File: src/rtl/systolic_row_loader.sv
// rtl/systolic_row_loader.sv - captures a DEPTH-element row from a stream and feeds it to the array edge
// Define ROW_SKEW_EN for a diagonal one-lane-per-cycle feed; otherwise all lanes are fed in one cycle.
module systolic_row_loader #(
    parameter int DATA_WIDTH = 8,
    parameter int DEPTH      = 8,
    parameter int CNT_W      = $clog2(DEPTH + 1)
) (
    input  logic                                clk,
    input  logic                                reset,
    input  logic                                in_valid,
    output logic                                in_ready,
    input  logic [DATA_WIDTH-1:0]               in_data,
    input  logic                                start,
    output logic                                full,
    output logic                                busy,
    output logic                                done,
    output logic [CNT_W-1:0]                    load_count,
    output logic [DEPTH-1:0][DATA_WIDTH-1:0]    out_data,
    output logic [DEPTH-1:0]                    out_valid
);

    localparam int PTR_W = $clog2(DEPTH);

    typedef enum logic [1:0] {
        ST_LOAD,
        ST_FULL,
        ST_FEED
    } state_t;

    state_t                             state;
    state_t                             state_next;
    logic [DEPTH-1:0][DATA_WIDTH-1:0]   bank;
    logic [PTR_W-1:0]                   wptr;
    logic [CNT_W-1:0]                   count;
    logic                               accept;
    logic                               last_write;
    logic                               feed_last;

    assign accept     = (state == ST_LOAD) && in_valid;
    assign last_write = accept && (wptr == PTR_W'(DEPTH - 1));

`ifdef ROW_SKEW_EN
    logic [PTR_W-1:0] feed_cnt;

    assign feed_last = (feed_cnt == PTR_W'(DEPTH - 1));

    // Counter is cleared when the feed ends so the next row starts from lane 0.
    always_ff @(posedge clk) begin
        if (!reset) begin
            feed_cnt <= '0;
        end else if (state == ST_FULL && start) begin
            feed_cnt <= '0;
        end else if (state == ST_FEED) begin
            feed_cnt <= feed_last ? '0 : feed_cnt + PTR_W'(1);
        end
    end
`else
    assign feed_last = 1'b1;
`endif

    always_ff @(posedge clk) begin
        if (!reset) begin
            state <= ST_LOAD;
        end else begin
            state <= state_next;
        end
    end

    always_comb begin
        state_next = state;
        case (state)
            ST_LOAD: if (last_write) state_next = ST_FULL;
            ST_FULL: if (start)      state_next = ST_FEED;
            ST_FEED: if (feed_last)  state_next = ST_LOAD;
            default:                 state_next = ST_LOAD;
        endcase
    end

    // The bank is not cleared between rows; only reset zeroes it.
    always_ff @(posedge clk) begin
        if (!reset) begin
            bank  <= '0;
            wptr  <= '0;
            count <= '0;
        end else begin
            if (accept) begin
                bank[wptr] <= in_data;
                wptr       <= last_write ? '0 : wptr + PTR_W'(1);
                count      <= count + CNT_W'(1);
            end
            if (state == ST_FEED && feed_last) begin
                count <= '0;
            end
        end
    end

    always_comb begin
        in_ready = (state == ST_LOAD);
        full     = (state == ST_FULL);
        busy     = (state == ST_FEED);
        done     = busy && feed_last;
`ifdef ROW_SKEW_EN
        out_valid = '0;
        for (int i = 0; i < DEPTH; i++) begin
            out_valid[i] = busy && (feed_cnt == PTR_W'(i));
        end
`else
        out_valid = {DEPTH{busy}};
`endif
    end

    assign load_count = count;
    assign out_data   = bank;

endmodule

File: config.mk
export PLATFORM = asap7
export DESIGN_NAME = systolic_row_loader
export DESIGN_NICKNAME = d
export VERILOG_FILES = /design/src/rtl/systolic_row_loader.sv
export SDC_FILE = /design/constraint.sdc
export NUM_CORES = 1
export LEC_CHECK = 0
export BUFFER_PORTS_ARGS = -buffer_cell BUFx4_ASAP7_75t_R
export CORE_ASPECT_RATIO = 1.75
export CORE_MARGIN = 1.5
export CORE_UTILIZATION = 35
export CORNER = BC
export DETAILED_ROUTE_END_ITERATION = 8
export PLACE_DENSITY = 0.59
export SLEW_MARGIN = 0
export SYNTH_ARGS = -nofsm -noshare
export SYNTH_HDL_FRONTEND = slang
export SYNTH_SLANG_ARGS = --single-unit
File: constraint.sdc
# times in ps, capacitances in fF
create_clock -name clk -period 280 [get_ports clk]
set_input_delay 0 -clock clk [delete_from_list [all_inputs] [get_ports clk]]
set_output_delay 0 -clock clk [all_outputs]
set_load 1 [all_outputs]
==> qor.yml, run 1 <==
cts:
  clkTransAtPathRegs_ps: 16
  clk_path_buf_depth: 2
  cts_tree: "built"
  cts.sinks: 73
  cts_buffers: 9
  cts-root-buf: "BUFx4"
  cts_resized: 0
  htreeDepth: 3
  clk_latency_ps: 46
synthesis:
  ys_seq_area_share_pct: 43.3
  synth_compound_area_share_pct: 20.2
  synthesis.nets: 387
  synthSimpleGateAreaFrac_pct: 21.2
  ys_types: 30
  yosys_warnings: 1
  ys_seq_elements: 73
  syn_area_um2: 49.2
  avgSynthCellArea_um2: 0.131
  synth-adder-area-share_pct: 0
  synth_comb_area_leader: "simple AND/OR/NAND/NOR gates"
  synthXorXnorAreaFrac_pct: 0.652
  syn_inst: 375
power:
  vdd_drop_max_v: 0.00424
  seqPwrFrac_pct: 51.3
  cellPowerDensity_nw_per_um2: 13100
  p_sw_mw: 0.204
  power_mw: 0.814
  p_leak_nw: 40.3
  combPwrFrac_pct: 15.2
  clkPwrFrac_pct: 33.5
  internal_power_mw: 0.610
  sw_frac_of_total_pct: 25.1
timing:
  finalHoldViolations: 0
  fin_crit_ps: 228
  worst_pin_slew_ps: 102
  max_freq_mhz: 4390
  slew_viol_final: 0
  relSlewSlack_pct: 68.2
  fin_tns_setup_ps: 0
  skew_ps: 2.29
  fin_crit_sh_pct: 81.4
  setup_viol: 0
  fin_ws_ps: 52.1
  rsz0062_at_grt: "false"
worst_hold_path:
  hp-start: "reset"
  hold_class: "in -> reg"
  hold_depth: 3
critical_path:
  worst_path_max_delay_cell: "DFFHQNx1"
  worst-r2r-cell-count: 3
  path_cells: "INVx3 -> AND2x2 -> BUFx4"
  cp-startpoint: "state[1]"
  path_class: "reg -> out"
  cp_max_fo: 26
  r2r_slack_ps: 64
  rr_startpoint: "state[0]"
  arrival_ps: 228
  setup.worst_path.end_class: "output pin"
  slowest_delay_ps: 76
  critical_path_required_ps: 280
  critPathLaunchType: "flip-flop"
route:
  wl_per_cell_um: 2.08
  vias: 3804
  dr.pass1.iters: 4
  route.m3.wl_um: 650
  wl_m2_um: 403
  drt-vias-per-instance: 6.54
  post-route-drc-count: 0
  m4_wirelength_um: 101
  drt_iter0_drc: 110
  ant_nets: 0
  wl_um: 1210
floorplanning:
  die_w_um: 12.0
  num_rows: 57
  dieHeight_um: 18.7
  start_util_pct: 35.9
  dieArea_um2: 223
  core-area_um2: 137
  ioPinCount: 92
final_layout:
  fin_util_pct: 45.2
  final_common_cell: "BUFx4"
  fin_nets: 476
  final_cell_mix: "100 x BUFx4, 81 x INVx1, 73 x DFFHQNx1"
  diodes: 0
  syn_to_final_growth_pct: 25.9
  drive_above_1_share_pct: 46.8
  stdcell_area_um2: 61.9
place:
  post_dp_cell_area_um2: 58.6
  io_buffers: 91
  dp_hpwl_um: 892
  globalplace.congestion: 0.524
  place_ws_ps: 61.6
global_route:
  grt_pass1_wl_um: 1830
  grt_max_degree: 63
  grt_usage_pct: 6.59
  grt_overflow: 0
  grt_pass1_vias: 3450
outcome:
  status: "finished clean"
run:
  cap_violations: 0
[kinds of logic (layout without fill, tap and decap cells)]
group,count (synthesis),count (layout)
flops,73,73
xor+xnor,2,2
compound gates,81,81
buf+inv,122,215
simple gates,97,97
[cells in the mapped netlist, drive strengths merged]
library cell	count	share of area, %
INV	82	7.4
DFFHQN	73	43
OA211	58	14
BUF	40	7.3
OR4	25	5.2
OR5	16	3.8
OR3	12	2.1
AND4	11	2.3
AND3	10	2.3
AO21	10	1.8
OR2	9	1.6
AOI221	7	2.9
AND2	6	1.1
NAND2	3	0.65
NAND3	3	1.8
OAI21	2	0.47
XNOR2	2	0.65
AND5	1	0.24
AO31	1	0.47
AOI211	1	0.36
AOI21	1	0.24
NOR2	1	0.18
OA21	1	0.21
[layer usage]
layer  vias up  global-route usage (%)  part of all wire (%)
M7           -                       0                     0
M6           0                       0                     0
M5           0                    2.50                   4.7
M4          60                    2.39                   8.3
M3         220                    14.4                    54
M2        2040                    12.6                    33
M1        1484                       -                     -
[final timing paths]
path	end
max	out_valid[2]
max reg2reg	out_data[49]
min	wptr[2]
min reg2reg	out_data[62]
[registers in the layout, summed over array words and instances (netlist names)]
signal,cells
load_count,4
out_data,64
state,2
wptr,3
[area by class of cell]
type / instances / area [µm²]
clock buffers: 14 / 1.62
fillers: 728 / 75.2
well taps: 114 / 3.32
inverters: 82 / 3.62
multi-input cells: 180 / 20.7
flip-flops and latches: 73 / 21.3
repair buffers: 118 / 11.3
clock inverters: 1 / 0.0729
[timing repair]
| item | in CTS | in global routing |
|---|---|---|
| endpoints found under the hold margin | 30 | 0 |
| hold buffers | 22 | 0 |
| setup buffers | 0 | 0 |
[critical path: cells and delay by family, from the launching register on]
| kind | cells | cell delay [ps] |
|---|---|---|
| flops | 1 | 76 |
| buf+inv | 2 | 61 |
| simple gates | 1 | 35 |
[stage by stage]
step,hold WS [ps],std cells
5_1_grt,5.23,582
4_1_cts,4.95,582
2_1_floorplan,-0.538,375
3_3_place_gp,18.8,545
6_report,6.28,582
3_5_place_dp,18.7,545
[power groups by stage]
| stage | combinational, mW | clock (mW) | sequential (mW) |
|---|---|---|---|
| after global routing | 0.130 | 0.284 | 0.418 |
| final | 0.124 | 0.273 | 0.417 |
| after detailed placement | 0.118 | 0 | 0.432 |
| after floorplan | 0.0853 | 0 | 0.432 |
| after CTS | 0.125 | 0.275 | 0.418 |
| after global placement | 0.118 | 0 | 0.432 |
(Power assumes the default switching activity.)
==> run 2, diff against run 1 <==
--- a/config.mk
+++ b/config.mk
@@ -11,7 +11,7 @@
 export CORE_UTILIZATION = 35
 export CORNER = BC
 export DETAILED_ROUTE_END_ITERATION = 8
-export PLACE_DENSITY = 0.59
+export PLACE_DENSITY = 0.61
 export SLEW_MARGIN = 0
 export SYNTH_ARGS = -nofsm -noshare
 export SYNTH_HDL_FRONTEND = slang
==> constraint.sdc (replaced) <==
# times in ps, capacitances in fF
create_clock -name clk -period 190 [get_ports clk]
set_input_delay 0 -clock clk [delete_from_list [all_inputs] [get_ports clk]]
set_output_delay 0 -clock clk [all_outputs]
set_load 1 [all_outputs]
==> run 2 against run 1 <==
Effect of this change:
- combinational power up 50%
- sequential cell count unchanged
- register-to-register slack worse by 45 ps
- count of clock-buffer cells in the layout up 2
==> qor.yml, run 2 (synthesis gave the netlist of run 1 again) <==
place:
  globalplace.congestion: 0.522
  io_buffers: 91
  dp_hpwl_um: 921
final_layout:
  drive_above_1_share_pct: 47.8
  fin_nets: 484
  fin_util_pct: 46.0
  final_common_cell: "BUFx4"
  diodes: 0
  final_cell_mix: "100 x BUFx4, 81 x INVx1, 73 x DFFHQNx1"
  largest_reg_flops: 64
  syn_to_final_growth_pct: 28.3
cts:
  clk_path_buf_depth: 2
  clk_latency_ps: 47
  htreeDepth: 3
  clkTransAtPathRegs_ps: 17
  cts_buffers: 9
  postCtsSetupRepairBufs: 0
  cts_tree: "built"
  cts-root-buf: "BUFx4"
  cts.sinks: 73
power:
  vdd_drop_max_v: 0.00414
  cellPowerDensity_nw_per_um2: 20100
  power_mw: 1.27
  p_leak_nw: 41.8
route:
  post-route-drc-count: 0
  wl_um: 1220
  dr.pass1.iters: 4
  ant_nets: 0
  drt_iter0_drc: 69
  wl_per_cell_um: 2.06
  vias: 3841
  drt-vias-per-instance: 6.50
global_route:
  grt_use_m4_pct: 2.52
  use_m2_pct: 12.9
  gr-usage-m3_pct: 14.4
  grt_pass1_vias: 3577
  grt_max_degree: 40
  grt_pass1_wl_um: 1880
  grt_usage_pct: 6.70
  busiest_layer: "M3"
  grt_overflow: 0
timing:
  slew_viol_final: 0
  rsz0062_at_grt: "false"
  fin_crit_ps: 184
  fin_tns_setup_ps: 0
  skew_ps: 2.46
  setup_viol: 0
  worst_pin_slew_ps: 74.5
  finalHoldViolations: 0
  max_freq_mhz: 5440
  relSlewSlack_pct: 76.7
  fin_crit_sh_pct: 96.7
critical_path:
  path_class: "reg -> out"
  critical_path_required_ps: 190
  setup.worst_path.end_class: "output pin"
  worst_path_max_delay_cell: "DFFHQNx1"
  critPathBufInv: 3
  cp_max_fo: 26
  critPathTopFamily: "buffers and inverters"
  r2r_slack_ps: 18
  arrival_ps: 184
  critPathLaunchType: "flip-flop"
  path_cells: "BUFx6f -> INVx4 -> AND2x4 -> BUFx4"
  slowest_delay_ps: 40
floorplanning:
  die_w_um: 12.0
  dieArea_um2: 223
  dieHeight_um: 18.7
  core-area_um2: 137
  start_util_pct: 35.9
  num_rows: 57
  ioPinCount: 92
run:
  cap_violations: 0
outcome:
  status: "finished clean"
worst_hold_path:
  hold_class: "in -> reg"
-- run 2: layout make-up --
type                    count  area [µm²]
clock buffers              16        2.04
fillers                   741        74.0
inverters                  82        3.63
multi-input cells         180        20.7
flip-flops and latches     73        21.3
well taps                 114        3.32
repair buffers            126        12.1
-- run 2: worst min-delay path, stage by stage --
cell and delay [ps]:
BUFx2 10, BUFx4 27, AND3x1 18
-- run 2: path summary, 6_finish.rpt --
kind / cells past startpoint / from / end
min reg2reg: 1 / out_data[57] / out_data[57]
max: 4 / state[1] / out_valid[3]
max reg2reg: 3 / wptr[0] / out_data[59]
min: 3 / reset / wptr[2]
-- run 2: routing by layer --
| metal | wire length (µm) | share of wire, % |
|---|---|---|
| M7 | 0 | 0 |
| M6 | 0 | 0 |
| M5 | 63 | 5.2 |
| M4 | 99 | 8.1 |
| M3 | 637 | 52 |
| M2 | 415 | 34 |
-- run 2: per-stage QoR --
step	area [µm²]	setup WS, ps	cells	hold WS, ps
after floorplan	49.2	23.7	375	-0.538
after global placement	59.4	21.7	553	18.8
after detailed placement	59.4	20.5	553	18.9
after CTS	63.1	1.85	591	0.0896
after global routing	63.1	2.38	591	0.312
final	63.1	6.32	591	3.68
-- run 2: where the power goes --
part / total, mW / switching (mW) / leakage, nW / internal, mW
clock: 0.465 / 0.202 / 1.67 / 0.263
sequential: 0.616 / 0.00913 / 12.0 / 0.607
combinational: 0.186 / 0.0931 / 28.2 / 0.0933
-- run 2: timing repair --
item                                    in CTS  in global routing
hold buffers                                22                  0
hold endpoints to repair                    32                  0
resized for setup                            1                  1
endpoints found under the setup margin      10                 10
